==> src/rtl/dm_port_arbiter_pkg.sv <==
// Shared types and constants for the data-memory port arbiter and its write buffer.
package dm_port_arbiter_pkg;

  // Active-low bit write enable meaning "write nothing".
  localparam logic [31:0] DM_WMASK_NONE = 32'hFFFF_FFFF;

  // One buffered committed store.
  typedef struct packed {
    logic [31:0] addr;
    logic [31:0] wdata;
    logic [31:0] wmask;
    logic        valid;
  } wb_entry_t;

  // What the single DM port does in a given cycle.
  typedef enum logic [1:0] {
    GNT_IDLE,
    GNT_READ,
    GNT_WRITE
  } grant_e;

endpackage

==> src/rtl/dm_write_buffer.sv <==
// Circular store buffer with wrap-bit pointers and a parallel word-address
// hazard compare against every valid entry plus the store entering this cycle.
module dm_write_buffer
  import dm_port_arbiter_pkg::*;
#(
  parameter int WB_DEPTH = 4
) (
  input  logic                        clk,
  input  logic                        rst,
  input  logic                        enq,
  input  logic [31:0]                 enq_addr,
  input  logic [31:0]                 enq_wdata,
  input  logic [31:0]                 enq_wmask,
  input  logic                        deq,
  input  logic [29:0]                 cmp_word,
  output logic [31:0]                 head_addr,
  output logic [31:0]                 head_wdata,
  output logic [31:0]                 head_wmask,
  output logic                        full,
  output logic                        empty,
  output logic [$clog2(WB_DEPTH):0]   count,
  output logic                        hz
);

  localparam int IW = $clog2(WB_DEPTH);
  localparam int PW = IW + 1;

  logic [PW-1:0] head_ptr;
  logic [PW-1:0] tail_ptr;
  wb_entry_t     entries [WB_DEPTH];

  // Pointers advance on enqueue/dequeue and wrap naturally through the extra wrap bit.
  always_ff @(posedge clk or negedge rst) begin
    if (!rst) begin
      head_ptr <= '0;
      tail_ptr <= '0;
    end else begin
      if (deq) head_ptr <= head_ptr + PW'(1);
      if (enq) tail_ptr <= tail_ptr + PW'(1);
    end
  end

  // Entry storage; a drained entry is cleared so it can no longer raise a hazard.
  always_ff @(posedge clk or negedge rst) begin
    if (!rst) begin
      for (int i = 0; i < WB_DEPTH; i++) entries[i] <= '0;
    end else begin
      if (deq) entries[head_ptr[IW-1:0]] <= '0;
      if (enq) entries[tail_ptr[IW-1:0]] <= '{addr: enq_addr, wdata: enq_wdata,
                                              wmask: enq_wmask, valid: 1'b1};
    end
  end

  // Word-address compare of the load against buffered stores and the incoming store.
  always_comb begin
    hz = 1'b0;
    for (int i = 0; i < WB_DEPTH; i++) begin
      if (entries[i].valid && (entries[i].addr[31:2] == cmp_word)) hz = 1'b1;
    end
    if (enq && (enq_addr[31:2] == cmp_word)) hz = 1'b1;
  end

  assign full       = (head_ptr[IW-1:0] == tail_ptr[IW-1:0]) && (head_ptr[IW] != tail_ptr[IW]);
  assign empty      = (head_ptr == tail_ptr);
  assign count      = tail_ptr - head_ptr;
  assign head_addr  = entries[head_ptr[IW-1:0]].addr;
  assign head_wdata = entries[head_ptr[IW-1:0]].wdata;
  assign head_wmask = entries[head_ptr[IW-1:0]].wmask;

endmodule

==> src/rtl/dm_port_arbiter.sv <==
// Single-port DM arbiter: load-first grants, buffered committed stores,
// word-address hazard blocking and a starvation bound for buffered writes.
module dm_port_arbiter
  import dm_port_arbiter_pkg::*;
#(
  parameter int WB_DEPTH   = 4,
  parameter int STARVE_MAX = 4
) (
  input  logic                        clk,
  input  logic                        rst,
  input  logic                        ld_req_valid,
  input  logic [31:0]                 ld_req_addr,
  output logic                        ld_req_ready,
  output logic                        ld_rsp_valid,
  output logic [31:0]                 ld_rsp_data,
  input  logic                        st_valid,
  input  logic [31:0]                 st_addr,
  input  logic [31:0]                 st_wdata,
  input  logic [31:0]                 st_wmask,
  output logic                        st_ready,
  output logic                        wb_empty,
  output logic [$clog2(WB_DEPTH):0]   wb_count,
  input  logic [31:0]                 DM_rd_data,
  output logic                        DM_r_en,
  output logic [31:0]                 DM_w_en,
  output logic [31:0]                 DM_addr,
  output logic [31:0]                 DM_w_data
);

  localparam int SW = $clog2(STARVE_MAX + 1);

  logic          wb_full;
  logic          hz;
  logic          enq;
  logic [31:0]   head_addr;
  logic [31:0]   head_wdata;
  logic [31:0]   head_wmask;
  logic [SW-1:0] starve;
  grant_e        grant;

  assign st_ready    = !wb_full;
  assign enq         = st_valid && st_ready;
  assign ld_rsp_data = DM_rd_data;

  dm_write_buffer #(
    .WB_DEPTH (WB_DEPTH)
  ) u_wb (
    .clk        (clk),
    .rst        (rst),
    .enq        (enq),
    .enq_addr   (st_addr),
    .enq_wdata  (st_wdata),
    .enq_wmask  (st_wmask),
    .deq        (grant == GNT_WRITE),
    .cmp_word   (ld_req_addr[31:2]),
    .head_addr  (head_addr),
    .head_wdata (head_wdata),
    .head_wmask (head_wmask),
    .full       (wb_full),
    .empty      (wb_empty),
    .count      (wb_count),
    .hz         (hz)
  );

  // Grant selection; a hazarded load never reads, even when the only match is the
  // store entering the buffer this cycle (the port then idles for one cycle).
  always_comb begin
    grant = GNT_IDLE;
    if (!wb_empty && (wb_full || hz || (starve == SW'(STARVE_MAX)))) begin
      grant = GNT_WRITE;
    end else if (ld_req_valid && !hz) begin
      grant = GNT_READ;
    end else if (!wb_empty) begin
      grant = GNT_WRITE;
    end
  end

  // Drive the DM port and the load handshake from the selected grant.
  always_comb begin
    ld_req_ready = 1'b0;
    DM_r_en      = 1'b0;
    DM_addr      = '0;
    DM_w_en      = DM_WMASK_NONE;
    DM_w_data    = '0;
    case (grant)
      GNT_READ: begin
        ld_req_ready = 1'b1;
        DM_r_en      = 1'b1;
        DM_addr      = ld_req_addr;
      end
      GNT_WRITE: begin
        DM_addr   = head_addr;
        DM_w_en   = head_wmask;
        DM_w_data = head_wdata;
      end
      default: ;
    endcase
  end

  // Saturating count of loads granted ahead of a waiting buffered write.
  always_ff @(posedge clk or negedge rst) begin
    if (!rst) begin
      starve <= '0;
    end else if ((grant == GNT_WRITE) || wb_empty) begin
      starve <= '0;
    end else if ((grant == GNT_READ) && (starve != SW'(STARVE_MAX))) begin
      starve <= starve + SW'(1);
    end
  end

  // Read data arrives one cycle after the strobe.
  always_ff @(posedge clk or negedge rst) begin
    if (!rst) begin
      ld_rsp_valid <= 1'b0;
    end else begin
      ld_rsp_valid <= (grant == GNT_READ);
    end
  end

endmodule
==> config.mk <==
export PLATFORM = asap7
export DESIGN_NAME = dm_port_arbiter
export DESIGN_NICKNAME = d
export VERILOG_FILES = /design/src/rtl/dm_port_arbiter_pkg.sv /design/src/rtl/dm_write_buffer.sv /design/src/rtl/dm_port_arbiter.sv
export SDC_FILE = /design/constraint.sdc
export NUM_CORES = 1
export LEC_CHECK = 0
export ABC_AREA = 0
export BUFFER_PORTS_ARGS = -buffer_cell BUFx3_ASAP7_75t_R
export CAP_MARGIN = 0
export CORE_ASPECT_RATIO = 0.9
export CORE_MARGIN = 1.5
export CORE_UTILIZATION = 40
export CORNER = WC
export DETAILED_ROUTE_END_ITERATION = 8
export GPL_ROUTABILITY_DRIVEN = 0
export MAX_ROUTING_LAYER = M5
export PLACE_DENSITY = 0.57
export SYNTH_ARGS = -nofsm -noshare
export SYNTH_HDL_FRONTEND = slang
export SYNTH_HIERARCHICAL = 1
export SYNTH_MINIMUM_KEEP_SIZE = 0
export SYNTH_SLANG_ARGS = --single-unit
export TNS_END_PERCENT = 5
==> constraint.sdc <==
# times in ps, capacitances in fF
create_clock -name clk -period 1185 [get_ports clk]
set_clock_uncertainty 5 [all_clocks]
set_input_delay 177.75 -clock clk [delete_from_list [all_inputs] [get_ports clk]]
set_output_delay 177.75 -clock clk [all_outputs]
set_load 0.5 [all_outputs]
Word level (Yosys, flattened, before mapping)
Index checks and enable logic that the tools add are counted.
{"block": "totals", "ff_bits": 398, "input_bits": 164, "out_inout_bits": 136, "word_cells": 87}
{"block": "classes", "addsub": 4, "magnitude_cmp": 4, "n_eq_ne": 12, "mux": 24, "bitwise_logic": 4, "reduce_logical": 19}
{"op": "$mux W388", "count": 2}
{"op": "$and A388 B388 Y388", "count": 1}
{"op": "$bwmux W388", "count": 1}
{"op": "$demux W97 S2", "count": 2}
{"op": "$mux W97", "count": 4}
{"op": "$not A388 Y388", "count": 1}
{"op": "$bmux W97 S2", "count": 1}
{"op": "$eq A30 B30 Y1", "count": 5}
{"op": "$mux W32", "count": 2}
{"op": "$pmux W32 S2", "count": 1}
{"op": "$logic_and A1 B1 Y1", "count": 12}
{"op": "$add A3 B1 Y3 const B", "count": 3}
{"op": "$ge A3 B3 Y1 const B", "count": 2}
{"op": "$lt A3 B1 Y1 const B", "count": 2}
{"op": "$mux W1", "count": 6}
{"op": "$mux W2", "count": 3}
{"op": "$mux W3", "count": 2}
{"op": "$not A2 Y3", "count": 2}
{"op": "$eq A3 B3 Y1", "count": 1}
{"op": "$eq A3 B3 Y1 const B", "count": 1}
{"op": "$logic_not A1 Y1", "count": 3}
{"op": "$logic_or A1 B1 Y1", "count": 3}
{"op": "$ne A3 B3 Y1 const B", "count": 1}
{"op": "$sub A3 B3 Y3", "count": 1}
{"op": "5 further kinds", "count": 5}

Depth between registers and ports, before layout
Gate-level depths: netlist of the first run.
{"block": "logic_depth", "word_depth": 15, "depth_mapped": 23, "mapped_depth_nobuf": 17}

By module
The synthesis of the first run kept the hierarchy.
{"mod": "dm_write_buffer", "n_inst": 1, "cells_per_inst": 2093, "area_each_um2": 311.750, "seq_area_each_um2": 149.358}
{"mod": "dm_port_arbiter", "n_inst": 1, "cells_per_inst": 201, "area_each_um2": 19.304, "seq_area_each_um2": 1.516}

Worst setup path before layout of the first run
No wires, ideal clock.
{"block": "synth_path", "path_type": "reg2out", "start": "reg u_wb.head_ptr[1]", "end": "out DM_addr[10]", "t_arrival_ps": 796.6, "required_ps": 1002.2, "slack_ps": 205.6, "stages_incl_launch_ff": 20, "path_buffers": 6, "cell_sequence": "DFFASRHQNx1 -> BUFx3 -> BUFx2 -> BUFx3 -> XNOR2x2 -> AND3x1 -> INVx2 -> AND2x2 -> OA21x2 -> AND4x1 -> AND4x1 -> OR5x2 -> INVx1 -> AND2x2 -> AO21x2 -> INVx3 -> BUFx12f -> BUFx12f -> AO32x1 -> BUFx3"}
{"block": "synth_via", "elab_chain_len": 12, "word_cells_on_any_way": 23, "classes_between": "eq/ne (4); mux (8); bitwise (1); reduce/logical (10)"}
{"item": "start, declared", "line_no": "dm_write_buffer.sv:28", "source": "logic [PW-1:0] head_ptr;"}
{"item": "start signal, assigned", "line_no": "dm_write_buffer.sv:38", "source": "if (deq) head_ptr <= head_ptr + PW'(1);"}
{"item": "$eq A2 B2 Y1 *", "line_no": "dm_write_buffer.sv:63", "source": "assign full = (head_ptr[IW-1:0] == tail_ptr[IW-1:0]) && (head_ptr[IW] != tail_ptr[IW]);"}
{"item": "$logic_and A1 B1 Y1 *", "line_no": "dm_write_buffer.sv:63"}
{"item": "net wb_full", "line_no": "dm_port_arbiter.sv:32", "source": "logic wb_full;"}
{"item": "$logic_not A1 Y1 *", "line_no": "dm_port_arbiter.sv:41", "source": "assign st_ready = !wb_full;"}
{"item": "net st_ready", "line_no": "dm_port_arbiter.sv:20", "source": "output logic st_ready,"}
{"item": "$logic_and A1 B1 Y1 *", "line_no": "dm_port_arbiter.sv:42", "source": "assign enq = st_valid && st_ready;"}
{"item": "net enq", "line_no": "dm_port_arbiter.sv:34", "source": "logic enq;"}
{"item": "$logic_and A1 B1 Y1 *", "line_no": "dm_write_buffer.sv:60", "source": "if (enq && (enq_addr[31:2] == cmp_word)) hz = 1'b1;"}
{"item": "$mux W1 *", "line_no": "dm_write_buffer.sv:60"}
{"item": "net hz", "line_no": "dm_port_arbiter.sv:33", "source": "logic hz;"}
{"item": "$logic_not A1 Y1 / $logic_or A1 B1 Y1 (equally long branches)", "line_no": "dm_port_arbiter.sv:71, dm_port_arbiter.sv:69"}
{"item": "$logic_and A1 B1 Y1 / $logic_or A1 B1 Y1 (equally long branches)", "line_no": "dm_port_arbiter.sv:71, dm_port_arbiter.sv:69"}
{"item": "$mux W2 / $logic_and A1 B1 Y1 (equally long branches)", "line_no": "dm_port_arbiter.sv:71, dm_port_arbiter.sv:69"}
{"item": "$mux W2 *", "line_no": "dm_port_arbiter.sv:69", "source": "if (!wb_empty && (wb_full || hz || (starve == SW'(STARVE_MAX)))) begin"}
{"item": "$eq A2 B2 Y1 / $eq A2 B1 Y1 (equally long branches)", "line_no": "dm_port_arbiter.sv:85", "source": "case (grant)"}
{"item": "$pmux W32 S2 *", "line_no": "dm_port_arbiter.sv:85"}
{"item": "end, declared", "line_no": "dm_port_arbiter.sv:26", "source": "output logic [31:0] DM_addr,"}
The timed path passes the listed nets; every way through them passes the cells marked *. The select of a mux whose other input is x is not followed.

Worst setup path in the final report of the first run
{"block": "layout_path", "start": "reg u_wb.tail_ptr[0]", "end": "out DM_w_en[25]"}
{"block": "layout_via", "elab_chain_len": 12, "word_cells_on_any_way": 18, "classes_between": "eq/ne (3); mux (5); reduce/logical (10)"}
{"item": "start, declared", "line_no": "dm_write_buffer.sv:29", "source": "logic [PW-1:0] tail_ptr;"}
{"item": "start signal, assigned", "line_no": "dm_write_buffer.sv:39", "source": "if (enq) tail_ptr <= tail_ptr + PW'(1);"}
{"item": "$eq A2 B2 Y1 *", "line_no": "dm_write_buffer.sv:63"}
{"item": "$logic_and A1 B1 Y1 *", "line_no": "dm_write_buffer.sv:63"}
{"item": "net wb_full", "line_no": "dm_port_arbiter.sv:32"}
{"item": "$logic_not A1 Y1 *", "line_no": "dm_port_arbiter.sv:41"}
{"item": "$logic_and A1 B1 Y1 *", "line_no": "dm_port_arbiter.sv:42"}
{"item": "net enq", "line_no": "dm_port_arbiter.sv:34"}
{"item": "$logic_and A1 B1 Y1 *", "line_no": "dm_write_buffer.sv:60"}
{"item": "$mux W1 *", "line_no": "dm_write_buffer.sv:60"}
{"item": "net hz", "line_no": "dm_port_arbiter.sv:33"}
{"item": "$logic_not A1 Y1 / $logic_or A1 B1 Y1 (equally long branches)", "line_no": "dm_port_arbiter.sv:71, dm_port_arbiter.sv:69"}
{"item": "$logic_and A1 B1 Y1 / $logic_or A1 B1 Y1 (equally long branches)", "line_no": "dm_port_arbiter.sv:71, dm_port_arbiter.sv:69"}
{"item": "$mux W2 / $logic_and A1 B1 Y1 (equally long branches)", "line_no": "dm_port_arbiter.sv:71, dm_port_arbiter.sv:69"}
{"item": "$mux W2 *", "line_no": "dm_port_arbiter.sv:69"}
{"item": "$eq A2 B2 Y1 *", "line_no": "dm_port_arbiter.sv:85"}
{"item": "$mux W32 *", "line_no": "dm_port_arbiter.sv:85"}
{"item": "end, declared", "line_no": "dm_port_arbiter.sv:25", "source": "output logic [31:0] DM_w_en,"}
The timed path passes the listed nets; every way through them passes the cells marked *.

==> results of run 1 <==
## area by class of cell
class,instances,area share
flip-flops and latches,398,0.408
multi-input cells,1222,0.380
repair buffers,268,0.0664
inverters,417,0.0497
tie cells,398,0.0471
clock buffers,38,0.0265
well taps,251,0.0198
clock inverters,8,0.00256
## synthesized netlist by cell type (36+ instances only)
master,n
BUFx2_ASAP7_75t_R,175
NAND2x1_ASAP7_75t_R,111
BUFx3_ASAP7_75t_R,54
DFFASRHQNx1_ASAP7_75t_R,398
OA211x2_ASAP7_75t_R,101
INVx1_ASAP7_75t_R,413
NOR2x1_ASAP7_75t_R,99
AO22x1_ASAP7_75t_R,257
OR2x2_ASAP7_75t_R,46
AO22x2_ASAP7_75t_R,128
XOR2x2_ASAP7_75t_R,56
AND2x2_ASAP7_75t_R,39
AND4x1_ASAP7_75t_R,36
AO21x1_ASAP7_75t_R,195
## registers in the layout, indices dropped and copies added (netlist names)
register and cells:
u_wb/tail_ptr 3, starve 3, u_wb/head_ptr 3, ld_rsp_valid 1, u_wb/entries 388
## worst paths after layout
check	start	slack (ps)	cells past startpoint	end
setup / recovery	u_wb/tail_ptr[0]	65	14	DM_w_en[25]
hold / removal	rst	28	1	u_wb/entries[354]
setup reg to reg	u_wb/tail_ptr[0]	163	17	u_wb/entries[40]
hold reg to reg	u_wb/entries[194]	82	1	u_wb/entries[194]
max in group asynchronous	rst	717	3	u_wb/entries[112]
min in group clk	st_wmask[9]	62	2	u_wb/entries[301]
## per-layer routing
metal | part of all wire | global-route usage | vias to the layer above
M1 | - | - | 8201
M2 | 0.40 | 0.273 | 13900
M3 | 0.46 | 0.206 | 1783
M4 | 0.10 | 0.0269 | 284
M5 | 0.037 | 0.0247 | 0
M6 | 0 | - | 0
M7 | 0 | - | -
## stage by stage
stage               utilization  instance area, µm²  worst slack (ps)  hold slack (ps)
floorplan                     -                 348               206             74.3
global placement          0.438                 359               192             78.8
detailed placement        0.438                 359               195             83.0
CTS                       0.451                 369              56.7             35.0
global route              0.452                 370              25.5             28.6
finish                    0.452                 370              65.4             27.7
## logic make-up after synthesis
logic type,synth area share
xor+xnor,0.0417
fa+ha+maj,0.000617
compound gates,0.284
simple gates,0.0983
flops,0.456
buf+inv,0.120
other cells,0.000264
## critical path, stage by stage (launching register included)
cell	delay (ps)
DFFASRHQNx1_ASAP7_75t_R	127
XNOR2x2_ASAP7_75t_R	65
AND3x1_ASAP7_75t_R	42
INVx2_ASAP7_75t_R	18
AND2x2_ASAP7_75t_R	49
OA21x2_ASAP7_75t_R	37
AND4x1_ASAP7_75t_R	26
AND4x1_ASAP7_75t_R	26
OR5x2_ASAP7_75t_R	85
INVx1_ASAP7_75t_R	18
AND2x2_ASAP7_75t_R	32
AO21x2_ASAP7_75t_R	37
BUFx2_ASAP7_75t_R	115
OR2x2_ASAP7_75t_R	76
BUFx3_ASAP7_75t_R	29
## report_power, final
group          total (mW)  leakage (nW)  switching [mW]  internal, mW
logic               0.931          2230           0.467         0.462
registers           0.507           835          0.0801         0.426
clock network       0.255           221           0.116         0.138
==> impl_metrics.ini, run 1 <==
[run_status]
run_status = complete, no violations

[clock_tree]
cts-htree-levels = 1
clock-root-buffer = BUFx8_ASAP7_75t_R
path_clk_slew_ps = 24
tritoncts_num_sinks = 398
tritoncts = done
cts_repair_resize_count = 0
post-cts-setup-buffer-count = 0
clock_path_buffers = 3
cts_inserted_buffers = 25
clock_latency_ps = 144
holdBufCountCts = 0

[synthesis]
synthFlopType = DFFASRHQNx1_ASAP7_75t_R
ys_seq_elements = 398
synth_area_per_cell_um2 = 0.144
synth_top_cells_by_area = DFFASRHQNx1_ASAP7_75t_R, AO22x1_ASAP7_75t_R, AO22x2_ASAP7_75t_R
synth.yosys.warnings = 33
synthCells = 2294
synth.cell_area_um2 = 331
synth_top_area_share = 0.456
yosys.area.top_type = DFFASRHQNx1_ASAP7_75t_R
synth_async_sr_flop_share = 1.00
ys_types = 42
synth.yosys.seq_area_share = 0.456

[setup_path]
crit_path_max_fanout = 32
cp_data_required_time_ps = 1002
setup.worst_path.end_class = output port
worstSetupPathType = flop to output port
critPathArrivalTime_ps = 937
startpoint_class_of_the_critical_path = flop

[routing]
totalWireLength_um = 9430
drt_first_iter_violations = 565
vias = 24200
vias_per_cell = 8.06
wirelength_m2_um = 3760
m4RoutedLength_um = 985
detail-route-antenna-nets = 0
first_pass_iters = 4
drc = 0
m3RoutedLength_um = 4330
wl_per_cell_um = 3.14

[floorplanning]
floorplan.core_area_um2 = 818
die_area_um2 = 1010
io-pin-count = 300
chipWidth_um = 33.3
initial_core_utilization = 0.405
die_height_um = 30.3
rows = 100

[cells_and_area]
num-fill-cells = 4054
num_antenna_cells = 0
layoutNonFillerInstCount = 3000
multiInputGateArea_um2 = 140
mostFrequentLayoutCells = INVx1_ASAP7_75t_R, DFFASRHQNx1_ASAP7_75t_R, TIEHIx1_ASAP7_75t_R
seqCellArea_um2 = 151
finish.net_count = 2895
area_growth_pct = 11.7
layout-drive-gt1-share = 0.271
final_common_cell = INVx1_ASAP7_75t_R

[placement]
port_buffers = 235
dp.final_hpwl_um = 5960
post-place-cells = 2953

[timing]
rsz0062_at_grt = no
setup_tns_ps = 0
worst_slew_margin_rel = 0.135
final.period_utilization = 0.945
drv_slew = 0
finalCriticalPeriod_ps = 1120
worst-slew-pin-transition_ps = 277
max_freq_ghz = 0.893
timing.final.hold_violations = 0
setup_violations = 0

[grt]
pin_count_of_the_biggest_net_entering_global_routing = 97
globalRouteOverflowTotal = 0
grt_pass1_vias = 21400
grt_first_pass_wirelength_um = 13700
global_route.usage.total = 0.141

[pwr]
total_power_mw = 1.69
power_per_cell_area_nw_per_um2 = 4580
max-vdd-ir-drop_uv = 2720
leakage_nw = 3280

[run]
cap_viol_max_count = 0

[worst_hold_path]
hp-class = primary input to async pin
(Power assumes the default switching activity.)
==> inputs of run 2 (changes only) <==
CELL_PAD_IN_SITES_DETAIL_PLACEMENT = 1   (was default)
CELL_PAD_IN_SITES_GLOBAL_PLACEMENT = 2   (was default)
PLACE_DENSITY = 0.79   (was 0.57)
==> run 2 against run 1 <==
Against the previous run: setup slack got worse by 26 ps; final area is 0.23% lower; maximum frequency decreased by 2.3%; worst hold slack lost 5.9 ps; routed wire length rose by 3.5%; via count down 0.43%; register-to-register slack better by 9.7 ps; critical endpoint is now DM_w_data[3]; largest cell class unchanged; largest power group unchanged.
==> impl_metrics.ini, run 2 (same netlist as run 1, synthesis figures left out) <==
[run_status]
run_status = complete, no violations

[timing]
worst_slew_margin_rel = 0.100
timing.final.hold_violations = 0
final.period_utilization = 0.967
holdWs_ps = 21.8
worst-slew-pin-transition_ps = 288
setup_violations = 0
max_freq_ghz = 0.873
finalCriticalPeriod_ps = 1146
setup_tns_ps = 0
rsz0062_at_grt = no
drv_slew = 0

[floorplanning]
chipWidth_um = 33.3
die_height_um = 30.3
io-pin-count = 300
rows = 100
floorplan.core_area_um2 = 818
die_area_um2 = 1010
initial_core_utilization = 0.405

[clock_tree]
tritoncts_num_sinks = 398
path_clk_slew_ps = 25
cts-htree-levels = 1
tritoncts = done
clock_latency_ps = 147
cts_inserted_buffers = 25
holdBufCountCts = 0
clock_path_buffers = 3
clock-root-buffer = BUFx8_ASAP7_75t_R

[run]
cap_viol_max_count = 0

[setup_path]
r2r_setup_slack_ps = 173
critPathArrivalTime_ps = 963
slowest_stage = BUFx5_ASAP7_75t_R
regToRegStartpoint = u_wb/tail_ptr[0]
setup.worst_path.end_class = output port
slowest_delay_ps = 103
timing.rr.end = u_wb/entries[40]
crit_path_max_fanout = 89
crit_cells = 9
worst_path_dominant_cell_family = buffers and inverters
startpoint_class_of_the_critical_path = flop
cp_data_required_time_ps = 1002
worstSetupPathType = flop to output port
r2r.worst_path.cells = 17
critical_path.cell_chain = BUFx5 -> BUFx10 -> BUFx10 -> BUFx6f -> NOR2x1 -> AO21x1 -> AO21x1 -> AND2x2 -> BUFx3
critical_path.n_buffers_inverters = 5

[cells_and_area]
num-fill-cells = 5113
num_antenna_cells = 0
layout-drive-gt1-share = 0.271
regMostFlops = u_wb/entries
seqCellArea_um2 = 151
mostFrequentLayoutCells = INVx1_ASAP7_75t_R, DFFASRHQNx1_ASAP7_75t_R, TIEHIx1_ASAP7_75t_R
finish.net_count = 2894
final_common_cell = INVx1_ASAP7_75t_R
area_growth_pct = 11.4
multiInputGateArea_um2 = 140
largest_register_ffs = 388

[routing]
first_pass_iters = 4
detail-route-antenna-nets = 0
drc = 0
wl_per_cell_um = 3.25
totalWireLength_um = 9750
vias = 24100
drt_first_iter_violations = 520
vias_per_cell = 8.02

[worst_hold_path]
hp-class = primary input to async pin

[grt]
grt_pass1_vias = 22200
globalRouteOverflowTotal = 0
grt_first_pass_wirelength_um = 14100
pin_count_of_the_biggest_net_entering_global_routing = 99
global_route.usage.total = 0.146

[placement]
dp.final_hpwl_um = 6200
port_buffers = 235

[pwr]
power_per_cell_area_nw_per_um2 = 4570
leakage_nw = 3260
max-vdd-ir-drop_uv = 2710
## run 2: changes by cell type in the layout (fill, tap and decap cells not counted), sizes merged
cell,change
BUF,-7
INV,+6
## run 2: layer usage
layer / vias to the layer above / global-route usage / routed length [µm]
M7: - / - / 0
M6: 0 / - / 0
M5: 0 / 0.0239 / 349
M4: 293 / 0.0269 / 856
M3: 1477 / 0.227 / 4710
M2: 14100 / 0.267 / 3830
M1: 8200 / - / -
## run 2: worst max-delay path by stage
| stage | slack (ps) | endpoint | startpoint |
|---|---|---|---|
| after floorplan | 206 | DM_addr[10] | u_wb/head_ptr[1] |
| after global placement | 169 | DM_w_en[5] | u_wb/head_ptr[1] |
| after detailed placement | 156 | DM_w_en[17] | u_wb/head_ptr[1] |
| after CTS | 25 | DM_w_en[17] | u_wb/head_ptr[1] |
| after global routing | 14 | DM_w_data[5] | u_wb/tail_ptr[0] |
| final | 39 | DM_w_data[3] | u_wb/head_ptr[1] |
## run 2: layout make-up
| class | count | share of cell area |
|---|---|---|
| tie | 398 | 0.0472 |
| inverter | 417 | 0.0498 |
| clock buffer | 32 | 0.0235 |
| clock inverter | 14 | 0.00419 |
| timing repair buffer | 267 | 0.0657 |
| sequential | 398 | 0.409 |
| tap | 251 | 0.0198 |
| multi-input combinational | 1222 | 0.381 |
## run 2: per-stage QoR
| stage | power [mW] | instance area [µm²] | std cells | worst slack (ps) | util |
|---|---|---|---|---|---|
| final | 1.68 | 369 | 2999 | 39.4 | 0.451 |
| after global routing | 1.75 | 369 | 2999 | 14.0 | 0.451 |
| after CTS | 1.69 | 369 | 2999 | 24.6 | 0.451 |
| after detailed placement | 1.44 | 358 | 2953 | 156 | 0.438 |
| after global placement | 1.43 | 358 | 2953 | 169 | 0.438 |
| after floorplan | 1.24 | 348 | 2690 | 206 | - |
## run 2: repair_timing
item                       CTS  global route
setup buffers                0             0
setup endpoints to repair   15            22
gates resized for setup      2             3
gates cloned                 0             0
## run 2: report_power, final
group          leakage (nW)  internal [mW]  total (mW)  switching (mW)
sequential              835          0.426       0.507          0.0802
clock                   209          0.126       0.247           0.120
combinational          2220          0.460       0.930           0.468
==> inputs of run 3 (changes only) <==
clock period = 1160 ps   (was 1185 ps; I/O delays follow)
==> run 3 against run 2 <==
Against the previous run: non-clock buffer count rose by 2; routed wire length rose by 0.33%; sequential cell count did not move; setup slack improved by 8.8 ps; combinational power rose by 2.8%; count of clock-buffer cells in the layout rose by 7; worst hold slack improved by 2.6 ps; sequential power rose by 3%; first-iteration DRC count rose by 18%; die area did not move; final cell count barely moved; largest cell class unchanged; largest power group unchanged.
==> impl_metrics.ini, run 3 (same netlist as run 1, synthesis figures left out) <==
[timing]
setup_tns_ps = 0
final.period_utilization = 0.958
drv_slew = 0
finalCriticalPeriod_ps = 1112
setup_violations = 0
max_freq_ghz = 0.899
rsz0062_at_grt = no
worst-slew-pin-transition_ps = 315
worst_slew_margin_rel = 0.0154
timing.final.hold_violations = 0

[placement]
port_buffers = 235
dp.final_hpwl_um = 6270
post-place-cells = 2953

[floorplanning]
floorplan.core_area_um2 = 818
rows = 100
die_area_um2 = 1010
io-pin-count = 300
chipWidth_um = 33.3
initial_core_utilization = 0.405
die_height_um = 30.3

[cells_and_area]
area_growth_pct = 11.7
post-route-util = 0.452
mostFrequentLayoutCells = INVx1_ASAP7_75t_R, DFFASRHQNx1_ASAP7_75t_R, TIEHIx1_ASAP7_75t_R
layout-drive-gt1-share = 0.271
finish.net_count = 2896
largest_register_ffs = 388
final_common_cell = INVx1_ASAP7_75t_R
num_antenna_cells = 0
layoutNonFillerInstCount = 3001
regMostFlops = u_wb/entries

[clock_tree]
clock_path_buffers = 3
cts_inserted_buffers = 25
cts_repair_resize_count = 0
tritoncts = done
clock_latency_ps = 141
holdBufCountCts = 0
path_clk_slew_ps = 25
tritoncts_num_sinks = 398
clock-root-buffer = BUFx8_ASAP7_75t_R
cts-htree-levels = 1
post-cts-setup-buffer-count = 0

[setup_path]
critical_path.n_buffers_inverters = 4
startpoint_class_of_the_critical_path = flop
critPathArrivalTime_ps = 933
worst_path_dominant_cell_family = buffers and inverters
crit_path_max_fanout = 91
cp_data_required_time_ps = 981
setup.worst_path.end_class = output port
slowest_delay_ps = 146
slowest_stage = BUFx5_ASAP7_75t_R
r2r.worst_path.cells = 17
crit_cells = 8
critical_path.cell_chain = BUFx5 -> BUFx6f -> BUFx5 -> NOR2x1 -> AO21x1 -> AO21x1 -> OR2x2 -> BUFx3
worstSetupPathType = flop to output port

[pwr]
power_per_cell_area_nw_per_um2 = 4690
power.switching_uw = 682
max-vdd-ir-drop_uv = 2690
cellInternalPower_mw = 1.05
pwr-share-comb = 0.551
power.share.sequential = 0.300
switching_share = 0.393
clock_power_share = 0.149
leakage_nw = 3290

[routing]
totalWireLength_um = 9780
wl_per_cell_um = 3.26
drt_first_iter_violations = 611
drc = 0
vias_per_cell = 8.08
detail-route-antenna-nets = 0
first_pass_iters = 4
vias = 24200

[grt]
global_route.usage.total = 0.146
pin_count_of_the_biggest_net_entering_global_routing = 97
globalRouteOverflowTotal = 0
grt_pass1_vias = 22300
grt_first_pass_wirelength_um = 14100

[run_status]
run_status = complete, no violations

[worst_hold_path]
hp-class = primary input to async pin

[run]
cap_viol_max_count = 0
-- run 3: changes by cell type in the layout (fill, tap and decap cells not counted) --
cell,before,now
INVx5_ASAP7_75t_R,1,0
BUFx24_ASAP7_75t_R,0,2
BUFx5_ASAP7_75t_R,9,13
BUFx2_ASAP7_75t_R,11,14
INVx8_ASAP7_75t_R,0,1
INVx3_ASAP7_75t_R,9,5
INVx6_ASAP7_75t_R,2,1
INVx4_ASAP7_75t_R,4,2
CKINVDCx10_ASAP7_75t_R,0,1
CKINVDCx16_ASAP7_75t_R,1,0
BUFx6f_ASAP7_75t_R,6,4
BUFx8_ASAP7_75t_R,6,8
-- run 3: metrics by stage --
stage	power, mW	area (µm²)	worst slack, ps	hold WS, ps
finish	1.73	370	48.2	24.4
floorplan	1.27	348	184	74.3
detailed placement	1.47	358	154	83.1
CTS	1.73	369	31.6	29.3
global route	1.80	370	18.2	15.9
global placement	1.46	358	156	83.7
-- run 3: power by group through the flow --
stage               registers, mW  logic, mW  clock network, mW
floorplan                   0.507      0.758                  0
global placement            0.522      0.937                  0
detailed placement          0.524      0.948                  0
CTS                         0.519      0.952              0.260
global route                0.525       1.01              0.270
finish                      0.520      0.956              0.258
-- run 3: final timing paths --
path | slack, ps | end | start
worst max-delay path | 48 | DM_w_en[25] | u_wb/head_ptr[1]
max in group asynchronous | 856 | u_wb/entries[211] | rst
worst max register to register | 143 | u_wb/entries[211] | u_wb/tail_ptr[0]
worst min-delay path | 24 | u_wb/entries[353] | rst
worst min register to register | 82 | u_wb/entries[194] | u_wb/entries[194]
min in group clk | 57 | u_wb/entries[232] | st_wdata[5]
-- run 3: cell type report --
cell class / instances / area, µm²
well taps: 251 / 7.32
multi-input cells: 1222 / 140
tie cells: 398 / 17.4
repair buffers: 269 / 24.9
inverters: 417 / 18.4
fillers: 5123 / 448
clock inverters: 7 / 0.919
flip-flops and latches: 398 / 151
clock buffers: 39 / 9.64
-- run 3: routing by layer --
metal	vias to the layer above	wire length, µm	track usage
M1	8204	-	-
M2	14200	3930	0.276
M3	1545	4670	0.224
M4	281	836	0.0226
M5	0	351	0.0250
M6	0	0	-
M7	-	0	-
